===== config.mk =====
export PLATFORM = asap7
export DESIGN_NAME = wb_stage_flat
export DESIGN_NICKNAME = d
export VERILOG_FILES = /design/src/rtl/wb_stage_if.sv /design/src/rtl/wb_stage.sv /design/src/flat_wrapper.sv
export SDC_FILE = /design/constraint.sdc
export NUM_CORES = 1
export LEC_CHECK = 0
export BUFFER_PORTS_ARGS = -buffer_cell BUFx2_ASAP7_75t_R
export CELL_PAD_IN_SITES_DETAIL_PLACEMENT = 1
export CELL_PAD_IN_SITES_GLOBAL_PLACEMENT = 1
export CORE_UTILIZATION = 44
export CORNER = BC
export CTS_CLUSTER_DIAMETER = 15
export DETAILED_ROUTE_END_ITERATION = 10
export MAX_ROUTING_LAYER = M5
export PLACE_DENSITY = 0.95
export SYNTH_ARGS = -nofsm -noshare
export SYNTH_HDL_FRONTEND = slang
export SYNTH_SLANG_ARGS = --single-unit
export TNS_END_PERCENT = 30

===== constraint.sdc =====
# times in ps, capacitances in fF
create_clock -name clk -period 710 [get_ports clk]
set_input_delay 213 -clock clk [delete_from_list [all_inputs] [get_ports clk]]
set_output_delay 213 -clock clk [all_outputs]
set_load 10 [all_outputs]

===== src/rtl/wb_stage_if.sv =====
// rtl/wb_stage_if.sv - MEM-to-WB bundle plus register-file write and forwarding outputs
interface wb_stage_if #(
  parameter int AW    = 5,
  parameter int CNT_W = 16
);
  logic             valid_i;
  logic             flush_i;
  logic             regwe_i;
  logic [1:0]       cregwa_i;
  logic [1:0]       cregwd_i;
  logic [2:0]       ldsel_i;
  logic [AW-1:0]    rt_i;
  logic [AW-1:0]    rd_i;
  logic [31:0]      aluout_i;
  logic [31:0]      pc_i;
  logic [31:0]      memrd_i;
  logic             memrd_vld_i;
  logic             we;
  logic [AW-1:0]    wa;
  logic [31:0]      wd;
  logic             we_wb;
  logic [AW-1:0]    wa_wb;
  logic [31:0]      wd_wb;
  logic             wb_busy_o;
  logic [CNT_W-1:0] retired_o;

  modport master (
    output valid_i, flush_i, regwe_i, cregwa_i, cregwd_i, ldsel_i,
           rt_i, rd_i, aluout_i, pc_i, memrd_i, memrd_vld_i,
    input  we, wa, wd, we_wb, wa_wb, wd_wb, wb_busy_o, retired_o
  );

  modport slave (
    input  valid_i, flush_i, regwe_i, cregwa_i, cregwd_i, ldsel_i,
           rt_i, rd_i, aluout_i, pc_i, memrd_i, memrd_vld_i,
    output we, wa, wd, we_wb, wa_wb, wd_wb, wb_busy_o, retired_o
  );
endinterface


===== src/rtl/wb_stage.sv =====
// rtl/wb_stage.sv - MEM/WB register, load alignment, write-back mux, load stall and retire counter
module wb_stage #(
  parameter int AW       = 5,
  parameter int LINK_REG = 31,
  parameter int LINK_OFS = 8,
  parameter int CNT_W    = 16
) (
  input  logic       clk,
  input  logic       rst,
  wb_stage_if.slave  bus
);

  logic             valid_q;
  logic             regwe_q;
  logic [1:0]       cregwd_q;
  logic [2:0]       ldsel_q;
  logic [AW-1:0]    wa_q;
  logic [31:0]      alu_q;
  logic [31:0]      pc_q;
  logic [CNT_W-1:0] cnt_q;

  logic             is_load;
  logic             busy;
  logic             adv;
  logic [AW-1:0]    wa_sel;
  logic [7:0]       ld_byte;
  logic [15:0]      ld_half;
  logic [31:0]      ld_val;
  logic [31:0]      wd_sel;
  logic             we_int;

  assign is_load = valid_q && (cregwd_q == 2'd1);
  assign busy    = is_load && !bus.memrd_vld_i;
  assign adv     = !busy;

  // Destination is resolved in MEM so WB only stores the final address.
  always_comb begin
    wa_sel = bus.rt_i;
    case (bus.cregwa_i)
      2'd1:    wa_sel = bus.rd_i;
      2'd2:    wa_sel = AW'(LINK_REG);
      default: wa_sel = bus.rt_i;
    endcase
  end

  always_ff @(posedge clk or negedge rst) begin
    if (!rst) begin
      valid_q  <= 1'b0;
      regwe_q  <= 1'b0;
      cregwd_q <= 2'd0;
      ldsel_q  <= 3'd0;
      wa_q     <= '0;
      alu_q    <= 32'd0;
      pc_q     <= 32'd0;
    end else if (adv) begin
      valid_q  <= bus.valid_i && !bus.flush_i;
      regwe_q  <= bus.regwe_i;
      cregwd_q <= bus.cregwd_i;
      ldsel_q  <= bus.ldsel_i;
      wa_q     <= wa_sel;
      alu_q    <= bus.aluout_i;
      pc_q     <= bus.pc_i;
    end
  end

  always_ff @(posedge clk or negedge rst) begin
    if (!rst) begin
      cnt_q <= '0;
    end else if (valid_q && !busy) begin
      cnt_q <= cnt_q + 1'b1;
    end
  end

  // Big-endian lanes: offset 0 is the most significant byte of the word.
  always_comb begin
    ld_byte = bus.memrd_i[31:24];
    case (alu_q[1:0])
      2'd1:    ld_byte = bus.memrd_i[23:16];
      2'd2:    ld_byte = bus.memrd_i[15:8];
      2'd3:    ld_byte = bus.memrd_i[7:0];
      default: ld_byte = bus.memrd_i[31:24];
    endcase
  end

  assign ld_half = alu_q[1] ? bus.memrd_i[15:0] : bus.memrd_i[31:16];

  always_comb begin
    ld_val = bus.memrd_i;
    case (ldsel_q)
      3'd1:    ld_val = {{16{ld_half[15]}}, ld_half};
      3'd2:    ld_val = {16'd0, ld_half};
      3'd3:    ld_val = {{24{ld_byte[7]}}, ld_byte};
      3'd4:    ld_val = {24'd0, ld_byte};
      default: ld_val = bus.memrd_i;
    endcase
  end

  always_comb begin
    wd_sel = alu_q;
    case (cregwd_q)
      2'd1:    wd_sel = ld_val;
      2'd2:    wd_sel = pc_q + 32'(LINK_OFS);
      2'd3:    wd_sel = 32'd0;
      default: wd_sel = alu_q;
    endcase
  end

  assign we_int = valid_q && regwe_q && !busy && (wa_q != '0);

  assign bus.we        = we_int;
  assign bus.wa        = wa_q;
  assign bus.wd        = wd_sel;
  assign bus.we_wb     = we_int;
  assign bus.wa_wb     = wa_q;
  assign bus.wd_wb     = wd_sel;
  assign bus.wb_busy_o = busy;
  assign bus.retired_o = cnt_q;

endmodule


===== src/flat_wrapper.sv =====
// flat-port wrapper written by rule: the top's interface ports become plain ports
module wb_stage_flat 
#(
  parameter int AW       = 5,
  parameter int LINK_REG = 31,
  parameter int LINK_OFS = 8,
  parameter int CNT_W    = 16
)
  (clk, rst, bus_valid_i, bus_flush_i, bus_regwe_i, bus_cregwa_i, bus_cregwd_i, bus_ldsel_i, bus_rt_i, bus_rd_i, bus_aluout_i, bus_pc_i, bus_memrd_i, bus_memrd_vld_i, bus_we, bus_wa, bus_wd, bus_we_wb, bus_wa_wb, bus_wd_wb, bus_wb_busy_o, bus_retired_o);
  wb_stage_if #(.AW(AW), .CNT_W(CNT_W)) bus_i ();
  input  logic clk;
  input  logic rst;
  input wire logic [$bits(bus_i.valid_i)-1:0] bus_valid_i;
  input wire logic [$bits(bus_i.flush_i)-1:0] bus_flush_i;
  input wire logic [$bits(bus_i.regwe_i)-1:0] bus_regwe_i;
  input wire logic [$bits(bus_i.cregwa_i)-1:0] bus_cregwa_i;
  input wire logic [$bits(bus_i.cregwd_i)-1:0] bus_cregwd_i;
  input wire logic [$bits(bus_i.ldsel_i)-1:0] bus_ldsel_i;
  input wire logic [$bits(bus_i.rt_i)-1:0] bus_rt_i;
  input wire logic [$bits(bus_i.rd_i)-1:0] bus_rd_i;
  input wire logic [$bits(bus_i.aluout_i)-1:0] bus_aluout_i;
  input wire logic [$bits(bus_i.pc_i)-1:0] bus_pc_i;
  input wire logic [$bits(bus_i.memrd_i)-1:0] bus_memrd_i;
  input wire logic [$bits(bus_i.memrd_vld_i)-1:0] bus_memrd_vld_i;
  output wire logic [$bits(bus_i.we)-1:0] bus_we;
  output wire logic [$bits(bus_i.wa)-1:0] bus_wa;
  output wire logic [$bits(bus_i.wd)-1:0] bus_wd;
  output wire logic [$bits(bus_i.we_wb)-1:0] bus_we_wb;
  output wire logic [$bits(bus_i.wa_wb)-1:0] bus_wa_wb;
  output wire logic [$bits(bus_i.wd_wb)-1:0] bus_wd_wb;
  output wire logic [$bits(bus_i.wb_busy_o)-1:0] bus_wb_busy_o;
  output wire logic [$bits(bus_i.retired_o)-1:0] bus_retired_o;
  assign bus_i.valid_i = bus_valid_i;
  assign bus_i.flush_i = bus_flush_i;
  assign bus_i.regwe_i = bus_regwe_i;
  assign bus_i.cregwa_i = bus_cregwa_i;
  assign bus_i.cregwd_i = bus_cregwd_i;
  assign bus_i.ldsel_i = bus_ldsel_i;
  assign bus_i.rt_i = bus_rt_i;
  assign bus_i.rd_i = bus_rd_i;
  assign bus_i.aluout_i = bus_aluout_i;
  assign bus_i.pc_i = bus_pc_i;
  assign bus_i.memrd_i = bus_memrd_i;
  assign bus_i.memrd_vld_i = bus_memrd_vld_i;
  assign bus_we = bus_i.we;
  assign bus_wa = bus_i.wa;
  assign bus_wd = bus_i.wd;
  assign bus_we_wb = bus_i.we_wb;
  assign bus_wa_wb = bus_i.wa_wb;
  assign bus_wd_wb = bus_i.wd_wb;
  assign bus_wb_busy_o = bus_i.wb_busy_o;
  assign bus_retired_o = bus_i.retired_o;
  wb_stage #(.AW(AW), .LINK_REG(LINK_REG), .LINK_OFS(LINK_OFS), .CNT_W(CNT_W)) u_core (.clk(clk), .rst(rst), .bus(bus_i));
endmodule

; After elaboration in Yosys (flattened, before gate mapping)
; Cells that the tools add are included.
[op_classes]
add_sub_neg = 2
reduce_logical = 11
mux = 5
eq_ne = 12
[op_table]
columns = op, n
row1 = one-hot mux 32 bit (4 select lines), 1
row2 = one-hot mux 32 bit (3 select lines), 1
row3 = "adder 32 x 4 -> 32 bit, second input constant", 1
row4 = one-hot mux 8 bit (3 select lines), 1
row5 = "adder 16 x 1 -> 16 bit, second input constant", 1
row6 = two-way mux 16 bit, 1
row7 = "equality test 2 bit, second input constant", 5
row8 = one-hot mux 5 bit (2 select lines), 1
row9 = logical AND 1 bit, 7
row10 = "equality test 2 x 1 -> 1 bit, second input constant", 3
row11 = "equality test 3 x 2 -> 1 bit, second input constant", 2
row12 = nonzero test 5 bit, 1
row13 = "equality test 3 x 1 -> 1 bit, second input constant", 1
row14 = "equality test 3 bit, second input constant", 1
row15 = zero test 1 bit, 3
[word_totals]
ff_bits = 92
in_bits = 119
word_cells = 38
output_inout_bits = 93

; Depth between registers and ports, before layout
; Gate-level depths: netlist (run 1).
[depth]
depth_word = 6
ltp_mapped = 9
depth_no_buf = 5

; Worst setup path after synthesis (run 1)
; OpenSTA, ideal clock, no wires.
[synth_path]
path_kind = input to output
startpoint = in bus_memrd_i[31]
endpoint = out bus_wd_wb[19]
arrival_time_ps = 400.0
t_required_ps = 497.0
n_path_buf = 2
path_stages = 7
path_slack_ps = 97.0
cell_sequence = AND2x2 -> AO21x1 -> OA211x2 -> BUFx2 -> OA21x2 -> AO221x1 -> BUFx2
[synth_via]
elab_chain_cells = 3
elab_cells_between_ends = 4
cone_classes = 4 x mux
[synth_lines]
columns = item, line
row1 = from (decl), flat_wrapper.sv:23  ; input wire logic [$bits(bus_i.memrd_i)-1:0] bus_memrd_i;
row2 = one-hot mux 8 bit (3 select lines) or two-way mux 16 bit (tied branches), "wb_stage.sv:77, wb_stage.sv:85"
row3 = one-hot mux 32 bit (4 select lines) (*), wb_stage.sv:89  ; case (ldsel_q)
row4 = one-hot mux 32 bit (3 select lines) (*), wb_stage.sv:100  ; case (cregwd_q)
row5 = to (decl), flat_wrapper.sv:30  ; output wire logic [$bits(bus_i.wd_wb)-1:0] bus_wd_wb;
; Mark *: on every way between the ends. The rest lies on a longest branch, timed or not.

; Worst setup path in the final report (run 1)
[layout_path]
startpoint = in bus_memrd_i[31]
endpoint = out bus_wd[18]
[layout_via]
elab_chain_cells = 3
elab_cells_between_ends = 4
cone_classes = 4 x mux
[layout_lines]
columns = item, line
row1 = one-hot mux 8 bit (3 select lines) or two-way mux 16 bit (tied branches), "wb_stage.sv:77, wb_stage.sv:85"
row2 = one-hot mux 32 bit (4 select lines) (*), wb_stage.sv:89
row3 = one-hot mux 32 bit (3 select lines) (*), wb_stage.sv:100
row4 = to (decl), flat_wrapper.sv:27  ; output wire logic [$bits(bus_i.wd)-1:0] bus_wd;
; Marks and branches as above.

==> results of run 1 <==
## registers in the layout (all words and copies together) (netlist names)
register	count
u_core.alu_q	32
u_core.pc_q	32
u_core.bus.retired_o	16
u_core.bus.wa	5
u_core.ldsel_q	3
u_core.cregwd_q	2
u_core.regwe_q	1
u_core.valid_q	1
## through the flow
stage	cells	setup slack, ps	cell area (um^2)
after global placement	1000	118	105
after global routing	1015	110	106
final	1015	112	106
after floorplan	760	97.0	91.9
after detailed placement	1000	116	105
after CTS	1015	116	106
## critical path, delay by kind of cell
family                 cells  cell delay, ps
AND/OR/NAND/NOR            1              14
AO/OA/AOI/OAI              4             113
buffers and inverters      2              40
## worst paths after layout
path                                         start                       end  slack (ps)  cells after the start
max in group asynchronous                      rst           u_core.alu_q[3]         391                      2
setup / recovery                   bus_memrd_i[31]                bus_wd[18]         112                      7
hold reg to reg            u_core.bus.retired_o[0]   u_core.bus.retired_o[1]          50                      2
hold / removal             u_core.bus.retired_o[0]   u_core.bus.retired_o[1]          50                      2
setup reg to reg                u_core.cregwd_q[1]           u_core.pc_q[23]         364                      5
min in group asynchronous                      rst  u_core.bus.retired_o[15]         197                      1
## cells in the final DEF, fill, tap and decap left out, types with 19 or more instances in the layout
| master | count |
|---|---|
| AO21x1 | 124 |
| INVx1 | 49 |
| OR4x1 | 19 |
| NOR2x1 | 69 |
| AND2x2 | 36 |
| AO32x1 | 25 |
| DFFASRHQNx1 | 92 |
| OR3x1 | 23 |
| TIEHIx1 | 92 |
| BUFx2 | 212 |
| NAND2x1 | 24 |
## power groups by stage
| stage | Combinational [mW] | Clock (mW) | Sequential (mW) |
|---|---|---|---|
| floorplan | 0.217 | 0 | 0.212 |
| global placement | 0.266 | 0 | 0.218 |
| detailed placement | 0.268 | 0 | 0.219 |
| CTS | 0.268 | 0.122 | 0.214 |
| global route | 0.276 | 0.127 | 0.217 |
| finish | 0.268 | 0.121 | 0.215 |
## synthesized netlist by cell type (all sizes together)
cell	instances	area (um^2)
DFFASRHQN	92	34.9
NOR2	69	6.04
NAND2	24	2.10
AND2	36	3.15
OR2	18	1.60
OR3	24	2.14
AO22	3	0.394
OR5	3	0.350
NOR3	1	0.160
AND5	1	0.117
MAJ	1	0.131
OAI21	17	1.98
TIEHI	1	0.0437
AO31	1	0.233
AND3	10	0.875
XOR2	10	1.62
AO21	124	10.8
OA21	14	1.43
AO32	25	2.92
AOI21	4	0.467
AO222	1	0.175
AND4	1	0.102
OR4	23	2.39
BUF	78	5.92
AO211	2	0.467
INV	49	2.14
AO221	16	2.33
OA211	10	1.17
XNOR2	11	1.76
## cell families (layout without fill, tap and decap cells)
family / after synthesis / after routing / synth area share
other: 1 / 92 / 0.000497
DFF: 92 / 92 / 0.397
xor gates and xnor gates: 21 / 21 / 0.0385
and+or+nand+nor: 210 / 210 / 0.216
adders and majority gates: 1 / 1 / 0.00149
buffers and inverters: 127 / 278 / 0.0917
AOI/OAI and AO/OA: 217 / 217 / 0.255
## metal layers
layer	global-route usage	part of all wire	vias up
M4	0.0438	0.14	146
M5	0.0545	0.068	0
M7	-	0	-
M1	-	-	2677
M2	0.278	0.37	4033
M3	0.209	0.43	592
M6	-	0	0
## layout make-up
cell class                 count  area [um^2]
timing repair buffer         214         15.7
fill                        1477         91.4
sequential                    92         34.9
tap                          104         3.03
clock buffer                  12         1.46
multi-input combinational    449         45.0
clock inverter                 3        0.233
inverter                      49         2.14
tie                           92         4.02
==> key figures, run 1 <==
Timing
  – Relative slew slack: 0.265
  – Setup violators final: 0
  – Unrepaired setup endpoints after global routing: no
  – Highest Clock Rate: 1670 MHz
  – Clock Skew: 3.40 ps
  – Fin crit period: 598 ps
  – Hold Fails Final Rpt: 0
  – Slew Viols, Final: 0
  – Period utilization: 0.842
  – WHS: 50.4 ps
  – Setup_tns: 0 ps
  – Worst-Margin Slew: 235 ps

Clock network
  – CTS clk-pin slew, worst paths: 21 ps
  – Hold buffers post-CTS: 0
  – Total CTS buffers: 9
  – Clock Tree Root: BUFx4
  – Deepest level of the CTS H-tree: 3
  – Post-CTS sizing: 0
  – Postcts setup bufs: 0
  – CTS Sinks: 92
  – CTS tree: done
  – Max Buffers Root-to-Sink: 2
  – Clock Latency Late Sink: 49 ps

Cells and area
  – Share of layout cells above drive strength 1: 0.370
  – Final Core Density: 0.538
  – Layout area overhead: 21.0%
  – Final nets: 1,026
  – Number of antenna diodes: 0

Global route
  – All-Layer GR Usage: 0.154
  – Largest net degree at the start of global routing: 136
  – Grt ovf: 0
  – Vias in the first global route: 6,882
  – First-pass GRT wire length: 3.81 mm

Critical path
  – Most frequent CP cell: BUFx2
  – Worst Path Max Fanout: 16
  – Worst setup SP type: primary input
  – CP Capture Type: primary output
  – Worst-path cell with the longest stage delay: OA211x2
  – Crit-path cells: BUFx2, AND2x2, AO21x1, OA211x2, OA21x2, AO32x1, BUFx2
  – Req. time, crit path: 497 ps
  – Setup Crit Path Kind: primary input to primary output
  – Largest stage delay, worst path: 44 ps
  – Critical path arrival: 385 ps

Power and ir drop
  – Int Pwr: 334 uW
  – Pwr Total: 604 uW
  – Leak: 51.1 nW
  – NetSw: 270 uW
  – Switching Fraction: 0.447
  – Seq pwr share: 0.356
  – Cell Pwr Density: 5670 nW/um^2
  – Clock power share: 0.200
  – Power share of the combinational group: 0.444
  – Max rail drop VDD: 0.00213 V

Die
  – Ports: 212
  – Site Rows: 52
  – DIE WIDTH: 16.1 um
  – DIE AREA: 260 um^2
  – Core area: 198 um^2
  – Chip height: 16.1 um
  – Initial core utilization: 0.444

Yosys
  – Post-Synthesis Cells: 669
  – FF+latch count, synth: 92
  – Register area share after synthesis: 0.397
  – Synthesized cell area: 87.9 um^2
  – Avg Inst Size Synth: 0.131 um^2
  – Syn. warnings: 1
  – Count of unique library cells instantiated by Yosys: 35

Routing
  – M4 wire length: 358 um
  – Initial DRC count: 218
  – Post-Route WL: 2.60 mm
  – M3 routed WL: 1.11 mm
  – Pre-antenna DRT Iters: 4
  – Vias/cell: 7.34
  – DRC: 0
  – M2 WL: 951 um
  – Antenna Nets Post-Route: 0
  – Vias: 7,448
  – Routed wire per std cell: 2.56 um

Worst hold path
  – Worst min path class: flip-flop to flip-flop

Job
  – # Max-Cap Violations: 0

Place
  – IO buf count: 211
  – Final GP Congestion: 0.650
  – DP Wirelength: 2.02 mm

Outcome
  – Run status: finished clean
Power figures use the tool's default switching activity.
==> inputs of run 2 (changes only) <==
- ABC_AREA: not set -> 1
- CORE_UTILIZATION: 44 -> 42
- PLACE_DENSITY: 0.95 -> 0.92
- clock period: 710 -> 620 ps (I/O delays scaled with it)
==> key figures, run 2 <==
Outcome
  – Run status: finished with violations
  – Failing checks: slew limit

Critical path
  – Crit-path cells: BUFx2, NAND2x1, AOI21x1, OAI21x1, NAND2x2, OAI21x1, NAND3x1, BUFx2
  – Worst-path cell with the longest stage delay: OAI21x1
  – Crit path from: bus_memrd_i[31]
  – Worst Path Max Fanout: 11
  – Worst r2r src: u_core.cregwd_q[1]
  – Setup Crit Path Kind: primary input to primary output
  – Reg2reg end: u_core.alu_q[27]
  – CP Capture Type: primary output
  – Largest stage delay, worst path: 40 ps
  – Worst reg-to-reg path cell count: 6
  – R2R Setup Slk: 233 ps
  – Worst setup SP type: primary input
  – Req. time, crit path: 434 ps
  – Critical path arrival: 370 ps

Die
  – Initial core utilization: 0.424
  – DIE WIDTH: 17.8 um
  – DIE AREA: 315 um^2
  – Core area: 246 um^2
  – Ports: 212
  – Chip height: 17.8 um
  – Site Rows: 58

Timing
  – Worst-Margin Slew: 329 ps
  – Period utilization: 0.897
  – Highest Clock Rate: 1800 MHz
  – Slew Viols, Final: 18
  – Setup violators final: 0
  – Relative slew slack: -0.0268
  – Clock Skew: 4.30 ps
  – Hold Fails Final Rpt: 0
  – Setup_tns: 0 ps
  – Unrepaired setup endpoints after global routing: no
  – Fin crit period: 556 ps

Yosys
  – Ys async rst share: 1.00
  – Count leader, synth: NOR2x1
  – FF+latch count, synth: 92
  – Register area share after synthesis: 0.334
  – Synth Flop Type: DFFASRHQNx1
  – Cell taking the most area after synthesis: DFFASRHQNx1
  – Post-Synthesis Cells: 860
  – Area share of the largest cell type after synthesis: 0.334
  – Syn. warnings: 1
  – Count of unique library cells instantiated by Yosys: 30
  – Commonest cells in the netlist: NOR2x1, NAND2x1, INVx1
  – Dominant cells by area after synthesis: DFFASRHQNx1, NOR2x1, NAND2x1
  – Synthesized cell area: 104 um^2
  – Avg Inst Size Synth: 0.121 um^2

Clock network
  – Hold buffers post-CTS: 0
  – Postcts setup bufs: 0
  – Max Buffers Root-to-Sink: 2
  – CTS tree: done
  – Clock Latency Late Sink: 50 ps
  – Total CTS buffers: 9
  – CTS clk-pin slew, worst paths: 23 ps
  – CTS Sinks: 92
  – Post-CTS sizing: 0
  – Deepest level of the CTS H-tree: 3
  – Clock Tree Root: BUFx4

Routing
  – Pre-antenna DRT Iters: 3
  – Top Layer Used: M5
  – Post-Route WL: 2.63 mm
  – M4 wire length: 237 um
  – Antenna Nets Post-Route: 0
  – Vias/cell: 6.45
  – M3 routed WL: 1.27 mm
  – DRC: 0
  – M2 WL: 995 um
  – Routed wire per std cell: 2.14 um
  – Vias: 7,902
  – Initial DRC count: 141

Job
  – # Max-Cap Violations: 0

Cells and area
  – Area of the multi-input gates: 59.1 um^2
  – Final Cell Area: 124 um^2
  – Layout area overhead: 19.3%
  – FILL cells: 1,793
  – Number of antenna diodes: 0
  – Most frequent cells in the layout: BUFx2, NOR2x1, NAND2x1, INVx1
  – Storage cell area: 34.9 um^2
  – Final nets: 1,223
  – Commonest non-fill, non-tap cell in the layout: BUFx2
  – Share of layout cells above drive strength 1: 0.284

Global route
  – First-pass GRT wire length: 4.05 mm
  – Largest net degree at the start of global routing: 136
  – All-Layer GR Usage: 0.130
  – Vias in the first global route: 7,903
  – Grt ovf: 0

Power and ir drop
  – Leak: 61.6 nW
  – Max rail drop VDD: 0.00156 V
  – Cell Pwr Density: 5770 nW/um^2

Worst hold path
  – Worst min path class: flip-flop to flip-flop
  – WHS Path Cells: 1
  – Hold_sp: u_core.bus.wa[4]
  – Hold Path End: u_core.bus.wa[4]

Place
  – IO buf count: 211
  – DP Area: 122 um^2
  – Final GP Congestion: 0.634
  – DP Wirelength: 2.18 mm
-- run 2: worst max path at each step --
stage | slack (ps) | cells after the start | end
6_report | 64 | 8 | bus_wd_wb[25]
5_1_grt | 57 | 8 | bus_wd[25]
4_1_cts | 66 | 8 | bus_wd_wb[25]
3_5_place_dp | 66 | 8 | bus_wd_wb[25]
3_3_place_gp | 69 | 8 | bus_wd_wb[25]
2_1_floorplan | 78 | 8 | bus_wd_wb[25]
-- run 2: worst max-delay path: cells and delay by family --
family	cells	cell delay (ps)
AOI/OAI and AO/OA	3	74
buffers and inverters	2	42
and+or+nand+nor	3	61
-- run 2: cell type report --
type                            instances  area share
Multi-Input combinational cell        594       0.475
Sequential cell                        92       0.280
Timing Repair Buffer                  215       0.127
Inverter                              100      0.0359
Tie cell                               92      0.0323
Tap cell                              116      0.0272
Clock inverter                          6      0.0127
Clock buffer                           10     0.00926
-- run 2: metrics by stage --
stage	setup WS, ps	hold slack [ps]	cells	util	power, mW
global placement	69.0	39.2	1209	0.495	0.570
finish	63.7	40.5	1225	0.506	0.718
floorplan	77.8	37.9	951	-	0.510
detailed placement	66.5	39.6	1209	0.495	0.574
CTS	66.2	40.5	1225	0.506	0.722
global route	56.9	41.6	1225	0.506	0.740
-- run 2: cell families (layout without fill, tap and decap cells) --
kind of cell,Yosys count,in the layout,share of synthesized area
simple gates,386,386,0.347
flops,92,92,0.334
xor+xnor,14,14,0.0215
buf+inv,173,331,0.0982
compound gates,194,194,0.199
other cells,1,92,0.000420
-- run 2: where the power goes --
part           switching [mW]  internal, mW  leakage (nW)
Sequential             0.0255         0.208          10.9
Combinational           0.229         0.106          49.1
Clock                  0.0936        0.0564          1.52
-- run 2: routing by layer --
metal	vias to the layer above	track usage
M2	4292	0.220
M5	0	0.0339
M1	3058	-
M4	104	0.0338
M7	-	-
M3	448	0.203
M6	0	-
==> inputs of run 3 (changes only) <==
- ABC_CLOCK_PERIOD_IN_PS: not set -> 620
- CAP_MARGIN: not set -> 40
- GPL_TIMING_DRIVEN: not set -> 0
==> key figures, run 3 (same netlist as run 2, synthesis figures left out) <==
Routing
  – Routed wire per std cell: 2.21 um
  – Post-Route WL: 2.86 mm
  – Pre-antenna DRT Iters: 4
  – Antenna Nets Post-Route: 0
  – Vias: 8,338
  – Initial DRC count: 191
  – Vias/cell: 6.43
  – DRC: 0

Clock network
  – Clock Latency Late Sink: 51 ps
  – Deepest level of the CTS H-tree: 3
  – CTS tree: done
  – CTS clk-pin slew, worst paths: 23 ps
  – Hold buffers post-CTS: 0
  – Clock Tree Root: BUFx4
  – Max Buffers Root-to-Sink: 2
  – Total CTS buffers: 9
  – Postcts setup bufs: 0
  – CTS Sinks: 92
  – Post-CTS sizing: 0

Critical path
  – Worst Path Max Fanout: 10
  – Critical path arrival: 373 ps
  – CP Capture Type: primary output
  – Setup Crit Path Kind: primary input to primary output
  – Worst setup SP type: primary input
  – Req. time, crit path: 434 ps

Power and ir drop
  – Leak: 66.2 nW
  – Max rail drop VDD: 0.00191 V
  – Pwr Total: 727 uW
  – Cell Pwr Density: 5580 nW/um^2

Cells and area
  – Most frequent cells in the layout: BUFx2, NOR2x1, NAND2x1, INVx1
  – Number of antenna diodes: 0
  – Share of layout cells above drive strength 1: 0.327
  – Final Core Density: 0.529
  – Layout area overhead: 24.9%
  – Commonest non-fill, non-tap cell in the layout: BUFx2
  – Final nets: 1,294

Place
  – DP Wirelength: 2.40 mm
  – IO buf count: 211
  – Final GP Congestion: 0.688

Timing
  – Fin crit period: 559 ps
  – Period utilization: 0.902
  – Setup violators final: 0
  – Clock Skew: 4.08 ps
  – Hold Fails Final Rpt: 0
  – Worst-Margin Slew: 105 ps
  – Slew Viols, Final: 0
  – Unrepaired setup endpoints after global routing: no
  – Setup_tns: 0 ps
  – WHS: 40.1 ps
  – Highest Clock Rate: 1790 MHz
  – Relative slew slack: 0.671

Outcome
  – Run status: finished clean

Die
  – Core area: 246 um^2
  – Site Rows: 58
  – DIE AREA: 315 um^2
  – Chip height: 17.8 um
  – DIE WIDTH: 17.8 um
  – Ports: 212
  – Initial core utilization: 0.424

Global route
  – Vias in the first global route: 8,172
  – Grt ovf: 0
  – First-pass GRT wire length: 4.38 mm
  – All-Layer GR Usage: 0.143
  – Largest net degree at the start of global routing: 38

Job
  – # Max-Cap Violations: 0

Worst hold path
  – Worst min path class: flip-flop to flip-flop
-- run 3: critical path, stage by stage --
cell     delay, ps
BUFx2           15
NAND2x1         14
AOI21x1         11
OAI21x1         41
NAND2x2         14
BUFx6f          22
OAI21x1         12
NAND2x1         12
BUFx2           17
BUFx2           24
-- run 3: metrics by stage --
step / instance area, um^2 / worst slack, ps / instances
6_report: 130 / 60.5 / 1296
5_1_grt: 130 / 54.5 / 1296
4_1_cts: 130 / 63.7 / 1296
3_5_place_dp: 128 / 63.6 / 1280
3_3_place_gp: 127 / 64.2 / 1278
2_1_floorplan: 108 / 77.8 / 951
-- run 3: where the power goes --
part           switching (mW)  internal (mW)  leakage, nW
sequential             0.0245          0.207         10.9
clock                  0.0941         0.0460         1.32
combinational           0.237          0.118         54.0
-- run 3: path summary, 6_finish.rpt --
path                                     from          endpoint  slack (ps)  cells past startpoint
min reg2reg                  u_core.bus.wa[2]  u_core.bus.wa[2]          40                      1
max                           bus_memrd_i[31]     bus_wd_wb[16]          61                     10
max in group asynchronous                 rst    u_core.pc_q[4]         382                      3
min                          u_core.bus.wa[2]  u_core.bus.wa[2]          40                      1
max reg2reg                u_core.cregwd_q[1]  u_core.alu_q[21]         400                      7
min in group asynchronous                 rst  u_core.alu_q[30]         144                      1
-- run 3: cell type report --
class                      count  area (um^2)
buffer                        73         5.77
clock buffer                   9        0.919
clock inverter                 7         1.63
fill                        1884          116
inverter                     100         4.46
multi-input combinational    594         59.1
sequential                    92         34.9
tap                          116         3.38
tie                           92         4.02
timing repair buffer         213         16.0
-- run 3: metal layers --
metal / global-route usage / vias up / routed length, um
M7: - / - / 0
M6: - / 0 / 0
M5: 0.0320 / 0 / 118
M4: 0.0407 / 103 / 338
M3: 0.222 / 540 / 1390
M2: 0.242 / 4495 / 1020
M1: - / 3200 / -
